## src/rtl/flow_ctrl_mc.sv

```systemverilog
// flow_ctrl_mc: multi-channel FIFO flow-control controller.
// Compares NUM_CH occupancy counts against programmable almost-full and
// almost-empty thresholds. Drives per-channel pause/resume with hysteresis
// and the global IDLE / ERROR / flush sequencing.
//
// Ports:
//   clk        - clock; all state updates happen on the rising edge
//   reset      - asynchronous, active-low reset
//   iniciar    - start request, sampled only in INIT
//   occ        - packed occupancy counts; channel i is at [i*CNT_W +: CNT_W]
//   umbral_af  - almost-full threshold
//   umbral_ae  - almost-empty threshold
//   err_clear  - clears error_ch
//   pausa      - per-channel pause level
//   continuar  - per-channel one-cycle resume pulse
//   idle       - high while in IDLE
//   error_full - high while in ERROR or RST
//   flush      - one-cycle pulse in RST that tells the FIFOs to empty
//   error_ch   - sticky set of the channels that were full on ERROR entry
//   err_cnt    - saturating count of ERROR entries
//   estado     - current state code
module flow_ctrl_mc #(
    parameter int NUM_CH   = 4,
    parameter int DEPTH    = 16,
    parameter int CNT_W    = 5,
    parameter int ERR_HOLD = 2
) (
    input  logic                    clk,
    input  logic                    reset,
    input  logic                    iniciar,
    input  logic [NUM_CH*CNT_W-1:0] occ,
    input  logic [CNT_W-1:0]        umbral_af,
    input  logic [CNT_W-1:0]        umbral_ae,
    input  logic                    err_clear,
    output logic [NUM_CH-1:0]       pausa,
    output logic [NUM_CH-1:0]       continuar,
    output logic                    idle,
    output logic                    error_full,
    output logic                    flush,
    output logic [NUM_CH-1:0]       error_ch,
    output logic [7:0]              err_cnt,
    output logic [2:0]              estado
);

    typedef enum logic [2:0] {
        S_INIT   = 3'd0,
        S_IDLE   = 3'd1,
        S_ACTIVE = 3'd2,
        S_ERROR  = 3'd3,
        S_RST    = 3'd4
    } state_t;

    localparam logic [CNT_W-1:0] L_DEPTH = CNT_W'(DEPTH);
    localparam logic [3:0]       L_HOLD  = 4'(ERR_HOLD);

    state_t              r_state;
    logic [3:0]          r_hold;
    logic [NUM_CH-1:0]   r_pausa;
    logic [NUM_CH-1:0]   r_cont;
    logic                r_idle;
    logic                r_efull;
    logic                r_flush;
    logic [NUM_CH-1:0]   r_ech;
    logic [7:0]          r_cnt;

    logic [NUM_CH-1:0]   w_full;
    logic [NUM_CH-1:0]   w_af;
    logic [NUM_CH-1:0]   w_ae;
    logic [NUM_CH-1:0]   w_empty;
    logic                w_any_full;
    logic                w_all_empty;
    state_t              w_next;
    logic                w_enter_err;
    logic [NUM_CH-1:0]   w_pausa_nx;
    logic [NUM_CH-1:0]   w_cont_nx;

    // Per-channel occupancy flags
    always_comb begin
        w_full  = '0;
        w_af    = '0;
        w_ae    = '0;
        w_empty = '0;
        for (int i = 0; i < NUM_CH; i++) begin
            w_full[i]  = (occ[i*CNT_W +: CNT_W] == L_DEPTH);
            w_af[i]    = (occ[i*CNT_W +: CNT_W] >= umbral_af);
            w_ae[i]    = (occ[i*CNT_W +: CNT_W] <= umbral_ae);
            w_empty[i] = (occ[i*CNT_W +: CNT_W] == '0);
        end
    end

    assign w_any_full  = |w_full;
    assign w_all_empty = &w_empty;

    // Next-state selection; undefined codes fall back to INIT
    always_comb begin
        w_next = r_state;
        case (r_state)
            S_INIT:   w_next = iniciar ? S_IDLE : S_INIT;
            S_IDLE:   w_next = w_any_full ? S_ERROR :
                               (!w_all_empty ? S_ACTIVE : S_IDLE);
            S_ACTIVE: w_next = w_any_full ? S_ERROR :
                               (w_all_empty ? S_IDLE : S_ACTIVE);
            // r_hold counts ERROR cycles starting at 1 on the entry edge
            S_ERROR:  w_next = (r_hold >= L_HOLD) ? S_RST : S_ERROR;
            S_RST:    w_next = S_IDLE;
            default:  w_next = S_INIT;
        endcase
    end

    assign w_enter_err = (w_next == S_ERROR) && (r_state != S_ERROR);

    // Pause hysteresis: set has priority over clear when thresholds overlap.
    // A jump to ERROR drops every pause without a resume pulse.
    always_comb begin
        w_pausa_nx = r_pausa;
        w_cont_nx  = '0;
        if (r_state == S_ACTIVE) begin
            if (w_any_full) begin
                w_pausa_nx = '0;
            end else begin
                for (int i = 0; i < NUM_CH; i++) begin
                    if (!r_pausa[i] && w_af[i]) begin
                        w_pausa_nx[i] = 1'b1;
                    end else if (r_pausa[i] && w_ae[i] && !w_af[i]) begin
                        w_pausa_nx[i] = 1'b0;
                        w_cont_nx[i]  = 1'b1;
                    end
                end
            end
        end
    end

    // State register, hold counter and registered outputs
    always_ff @(posedge clk or negedge reset) begin
        if (!reset) begin
            r_state <= S_INIT;
            r_hold  <= '0;
            r_pausa <= '0;
            r_cont  <= '0;
            r_idle  <= 1'b0;
            r_efull <= 1'b0;
            r_flush <= 1'b0;
            r_ech   <= '0;
            r_cnt   <= '0;
        end else begin
            r_state <= w_next;
            r_idle  <= (w_next == S_IDLE);
            r_efull <= (w_next == S_ERROR) || (w_next == S_RST);
            r_flush <= (w_next == S_RST);
            r_pausa <= w_pausa_nx;
            r_cont  <= w_cont_nx;

            if (w_enter_err) begin
                r_hold <= 4'd1;
            end else if (r_state == S_ERROR) begin
                r_hold <= r_hold + 4'd1;
            end else begin
                r_hold <= '0;
            end

            // Capture beats a coincident clear
            if (w_enter_err) begin
                r_ech <= r_ech | w_full;
            end else if (err_clear) begin
                r_ech <= '0;
            end

            if (w_enter_err && (r_cnt != 8'hFF)) begin
                r_cnt <= r_cnt + 8'd1;
            end
        end
    end

    assign pausa      = r_pausa;
    assign continuar  = r_cont;
    assign idle       = r_idle;
    assign error_full = r_efull;
    assign flush      = r_flush;
    assign error_ch   = r_ech;
    assign err_cnt    = r_cnt;
    assign estado     = r_state;

endmodule

```

## config.mk

```make
export PLATFORM = ihp-sg13g2
export DESIGN_NAME = flow_ctrl_mc
export DESIGN_NICKNAME = d
export VERILOG_FILES = /design/src/rtl/flow_ctrl_mc.sv
export SDC_FILE = /design/constraint.sdc
export NUM_CORES = 1
export LEC_CHECK = 0
export ABC_AREA = 0
export BUFFER_PORTS_ARGS = -buffer_cell sg13g2_buf_4
export CELL_PAD_IN_SITES_DETAIL_PLACEMENT = 1
export CELL_PAD_IN_SITES_GLOBAL_PLACEMENT = 1
export CORE_UTILIZATION = 40
export DETAILED_ROUTE_END_ITERATION = 8
export PLACE_DENSITY_LB_ADDON = 0.1
export SLEW_MARGIN = 15
export SYNTH_ARGS = -nofsm -noshare
export SYNTH_HDL_FRONTEND = slang
export SYNTH_SLANG_ARGS = --single-unit
```

## constraint.sdc

```tcl
create_clock -name clk -period 1.2 [get_ports clk]
set_input_delay 0.06 -clock clk [delete_from_list [all_inputs] [get_ports clk]]
set_output_delay 0.06 -clock clk [all_outputs]
set_load 0.01 [all_outputs]
```

Word level (Yosys, flattened, before mapping):

Index checks and enable logic that the tools add are counted.

* $add $sub $neg: 2
* order comparisons: 9
* equality and inequality tests: 13
* muxes and demuxes: 28
* bitwise operators: 1
* reductions and logical operators: 40

Operator list (number)
* 2-to-1 mux 4 bit: 7
* == test 5 bit, second input constant: 4
* greater-or-equal comparator 5 bit: 4
* <= comparator 5 bit: 4
* zero test 5 bit: 4
* 2-to-1 mux 1 bit: 17
* logical AND 1 bit: 14
* case mux 3 bit (4 select lines): 1
* nonzero test 3 bit: 4
* == test 3 x 2 -> 1 bit, second input constant: 3
* adder 8 x 1 -> 8 bit, second input constant: 1
* zero test 1 bit: 8
* inequality test 8 bit, second input constant: 1
* AND reduction 2 bit: 4
* == test 3 x 1 -> 1 bit, second input constant: 2
* == test 3 bit, second input constant: 2
* adder 4 x 1 -> 4 bit, second input constant: 1
* greater-or-equal comparator 4 x 2 -> 1 bit, second input constant: 1
* 2-to-1 mux 2 bit: 2
* OR 4 bit: 1
* AND reduction 4 bit: 1
* OR reduction 4 bit: 1
* zero test 3 bit: 1
* 2-to-1 mux 3 bit: 1
* other kinds (4): 4

* flip-flop bits (word level): 30
* input port bits: 34
* output and inout port bits: 26
* logic and storage cells: 105

Longest topological paths before layout:

* depth after elaboration: 8
* mapped depth: 7
* depth with buffers taken out: 6

Worst setup path after synthesis:

No wires, ideal clock.

* path kind: reg2reg
* from: register r_state[0], in the netlist estado[0]
* to: register r_cnt[5], in the netlist err_cnt[5]
* library setup time: 0.123 ns
* arrival: 0.965 ns
* required time: 1.077 ns
* setup slack: 0.112 ns
* cell stages (with the launch flop): 7
* buffers on the path: 0
* period minus slack after synthesis: 1.088 ns
* path through: dfrbpq_1 > xnor2_1 > nor2_1 > nand2_1 > nor3_2 > nand4_1 > xnor2_1

* cells in the longest elaborated chain, start to end: 6
* elaborated cells on any way between the ends: 11
* classes of those cells: 6 x eq/ne; 1 x mux; 4 x reduce/logical

RTL lines
* start: declaration: RTL line 56 `state_t r_state;`
* start signal: assignment: RTL line 146 `r_state <= w_next;`
* == test 3 x 2 -> 1 bit / == test 3 x 1 -> 1 bit (equally long branches): RTL line 97 `case (r_state)`
* OR reduction 2 bit (no source line)
* case mux 3 bit (4 select lines): RTL line 97
* == test 3 x 2 -> 1 bit: RTL line 110 `assign w_enter_err = (w_next == S_ERROR) && (r_state != S_ERROR);`
* logical AND 1 bit *: RTL line 110
* logical AND 1 bit *: RTL line 168 `if (w_enter_err && (r_cnt != 8'hFF)) begin`
* end signal: assignment: RTL line 169 `r_cnt <= r_cnt + 8'd1;`
* end: declaration: RTL line 64 `logic [7:0] r_cnt;`

Every way passes the cells marked *; elsewhere a longest branch is shown, timed or not.
A chain may end at the register's enable or synchronous reset.

Final worst setup path:

* from: register r_cnt[0], in the netlist err_cnt[0]
* to: register r_cnt[3], in the netlist err_cnt[3]

* cells in the longest elaborated chain, start to end: 2
* elaborated cells on any way between the ends: 3
* classes of those cells: 1 x add/sub; 1 x eq/ne; 1 x reduce/logical

RTL lines
* parallel branches: the longest is 2 deep, another holds adder 8 x 1 -> 8 bit

Parallel ways; which one is timed is not known.

==> flow_metrics.py <==
metrics = {
    "status": {
        "outcome": "finished clean",
    },
    "routing": {
        "antenna_left": 0,
        "drt-vias-per-instance": 5.870,
        "route.detailed.drc": 0,
        "vias": 1949,
        "drtIter0Drc": 99,
        "route.final.wire_length_um": 8276,
        "routedWlPerCell_um": 24.93,
        "number_of_iterations_in_the_first_detailed_routing_pass": 4,
    },
    "power": {
        "pwr-share-clk_pct": 14.6,
        "p_per_area_nw_per_um2": 755.5,
        "internal-power_mw": 2.522,
        "max-vdd-ir-drop_v": 0.004695,
        "power_frac_seq_pct": 52.5,
        "leak_pwr_nw": 237.0,
        "power.share.switching_pct": 26.92,
        "design_power_total_mw": 3.452,
        "power.switching_uw": 929.0,
        "combPwrFrac_pct": 33.0,
    },
    "die": {
        "initial_utilization_pct": 40.86,
        "floorplan.die_area_um2": 16240,
        "die-width_um": 127.4,
        "io_pins": 60,
        "floorplan_core_area_um2": 8361,
        "floorplan.die.height_um": 127.4,
        "tap-cell-count": 0,
        "rows": 24,
    },
    "synth": {
        "ys_warn_count": 1,
        "synth_area_per_cell_um2": 14.12,
        "synth-main-ff-cell": "sg13g2_dfrbpq_1",
        "ys_ff_latch": 29,
        "synth_largest_type_area_fraction_pct": 41.59,
        "synthTopCellsByArea": "sg13g2_dfrbpq_1 42%, sg13g2_o21ai_1 8.8%, sg13g2_nand2_1 8.5%, sg13g2_nand2b_1 4.5%, sg13g2_nor2_1 4.5%",
        "ys_seq_area_share_pct": 41.59,
        "post-synth-top-area-cell": "sg13g2_dfrbpq_1",
        "synth.cell_area_um2": 3417,
        "synthesized_nets": 276,
        "postSynthCellCount": 242,
        "netlist-cell-type-count": 27,
    },
    "final_layout": {
        "final_design_area_no_fill_um2": 4569,
        "n_antenna_cell": 0,
        "final_layout_size_suffix_gt1_share_pct": 23.80,
        "area_growth_pct": 33.72,
        "layoutNonFillerInstCount": 332,
        "final_net_count": 365,
    },
    "worst_setup_path": {
        "critical_path.max_fanout": 6,
        "crit-reg2reg-launch": "err_cnt[0]$_DFFE_PN0P_",
        "cp_slowest_stage_delay_ns": 0.23,
        "critical_path.slowest_cell": "sg13g2_dfrbpq_1",
        "critical_path_required_ns": 1.29,
        "worstPathArrival_ns": 1.20,
        "timing.critical_path.from_type": "flop",
        "worstSetupPathType": "flop to flop",
        "critPathMostFrequentCell": "sg13g2_nand2_1",
        "worst_setup_path_startpoint": "err_cnt[0]$_DFFE_PN0P_",
        "path_delay_family": "simple AND/OR/NAND/NOR gates",
        "path_buf_inv": 1,
        "end_kind": "flop",
        "path_cells": "and3_1, nand4_1, nand2_1, nor3_2, buf_1, nand2_1, xnor2_1",
    },
    "worst_hold_path": {
        "hold_class": "input port to asynchronous set/reset pin",
    },
    "clock_network": {
        "hold_buf_cts": 0,
        "cts.path.max_buffers": 2,
        "cts.sink_count": 29,
        "cts_buffers": 9,
        "cts.clk_slew.worst_paths_ns": 0.04,
        "clk-insertion-delay-late_ns": 0.21,
        "cts_max_level": 3,
        "clock_tree_from_tritoncts": "built",
        "root_buffer": "sg13g2_buf_4",
    },
    "global_route": {
        "via_count_of_the_first_global_routing_pass": 2114,
        "largest_net_degree_at_the_start_of_global_routing": 9,
        "global_route.usage.total_pct": 7.392,
        "first_pass_grt_wire_length_um": 13310,
        "antenna_found_initial": 0,
        "grt_remaining_overflow": 0,
    },
    "timing": {
        "max_transition_margin_pct": 90.99,
        "hold_slack_ns": 0.04681,
        "final.setup_skew_ns": 0.003991,
        "layout_worst_path_cycle_share_pct": 92.31,
        "max_slew.worst_pin.slew_ns": 0.2260,
        "period_minus_slack_ns": 1.108,
        "drv_fanout": 0,
        "timing.final.setup_violations": 0,
        "final_hold_viol_count": 0,
        "fmaxAchievable_mhz": 902.7,
        "timing.final.max_slew_violations": 0,
    },
    "run": {
        "max_cap_violations": 0,
    },
    "placed_design": {
        "detailed_place_hpwl_um": 6936,
        "dpl-instance-area_um2": 4396,
        "place.gp.congestion": 0.5080,
        "place.port_buffers": 59,
        "place_inst": 318,
    },
}
## cell usage in the layout (no fill, tap or decap), types with 4 or more instances in the layout
cell type / n
sg13g2_buf_4: 68
sg13g2_nand2_1: 40
sg13g2_o21ai_1: 33
sg13g2_dfrbpq_1: 29
sg13g2_nor2_1: 20
sg13g2_buf_1: 19
sg13g2_inv_1: 17
sg13g2_nand2b_1: 17
sg13g2_nand3_1: 11
sg13g2_a21oi_1: 11
sg13g2_nor2b_1: 10
sg13g2_a22oi_1: 9
sg13g2_xnor2_1: 7
sg13g2_a21o_1: 7
sg13g2_a221oi_1: 6
sg13g2_nor4_2: 4
## final timing paths
| path | endpoint | slack (ns) | cells after the start |
|---|---|---|---|
| max in group asynchronous | error_ch[0]$_DFFE_PN0P_ | 0.87 | 2 |
| min in group clk | error_ch[2]$_DFFE_PN0P_ | 0.05 | 3 |
| min | r_hold[1]$_DFF_PN0_ | 0.05 | 1 |
| min reg2reg | error_ch[1]$_DFFE_PN0P_ | 0.29 | 2 |
| max reg2reg | err_cnt[3]$_DFFE_PN0P_ | 0.09 | 7 |
| max | err_cnt[3]$_DFFE_PN0P_ | 0.09 | 7 |
## what timing repair did
item / CTS / global route
hold endpoints to repair: 0 / 0
setup buffers: 0 / 2
resized for setup: 0 / 3
setup endpoints to repair: 0 / 12
## power by group through the flow
stage / logic (mW) / clock network [mW] / registers [mW]
after floorplan: 0.484 / 0 / 1.85
after global placement: 1.10 / 0 / 1.82
after detailed placement: 1.12 / 0 / 1.83
after CTS: 1.13 / 0.517 / 1.82
after global routing: 1.27 / 0.567 / 1.84
final: 1.14 / 0.502 / 1.81
## metal layers
metal | part of all wire (%) | vias up | routed length, µm | global-route usage [%]
Metal4 | 1.7 | 0 | 141 | 0.1767
Metal2 | 57 | 878 | 4713 | 19.64
Metal1 | - | 1049 | - | -
Metal5 | 0 | - | 0 | 0
Metal3 | 41 | 22 | 3420 | 10.84
## registers in the layout, summed over array words and instances, names as in the netlist
register / flops
idle: 1
err_cnt: 8
error_ch: 4
error_full: 1
r_hold: 4
pausa: 4
estado: 3
continuar: 4
## cell families after synthesis
group           count (synthesis)  share of synthesized area, %
flops                          29                         41.59
compound gates                 66                         19.69
xor+xnor                       10                         4.249
mux                             1                        0.5311
buf+inv                        16                         2.656
simple gates                  120                         31.28
## stage by stage
step	TNS (ns)	util, %	setup WS (ns)
after floorplan	0	-	0.1120
after global placement	0	52.58	0.03883
after detailed placement	-0.009028	52.58	-0.009028
after CTS	0	54.34	0.06358
after global routing	-0.04173	54.64	-0.02203
final	0	54.64	0.09226
## final cells by class
| type | count | area, µm² |
|---|---|---|
| Fill cell | 585 | 3792 |
| Multi-Input combinational cell | 197 | 1912 |
| Sequential cell | 29 | 1421 |
| Timing Repair Buffer | 80 | 1012 |
| Clock buffer | 9 | 130.6 |
| Inverter | 14 | 76.20 |
| Clock inverter | 3 | 16.33 |
## synth_stat cells, types with 3 or more instances
cell type	instances
sg13g2_a21o_1	7
sg13g2_a21oi_1	11
sg13g2_a221oi_1	6
sg13g2_a22oi_1	9
sg13g2_and2_1	3
sg13g2_dfrbpq_1	29
sg13g2_inv_1	14
sg13g2_nand2_1	40
sg13g2_nand2b_1	17
sg13g2_nand3_1	11
sg13g2_nor2_1	21
sg13g2_nor2b_1	11
sg13g2_nor4_2	4
sg13g2_o21ai_1	33
sg13g2_xnor2_1	7
sg13g2_xor2_1	3
No activity file was read; power rests on OpenSTA's default activity.
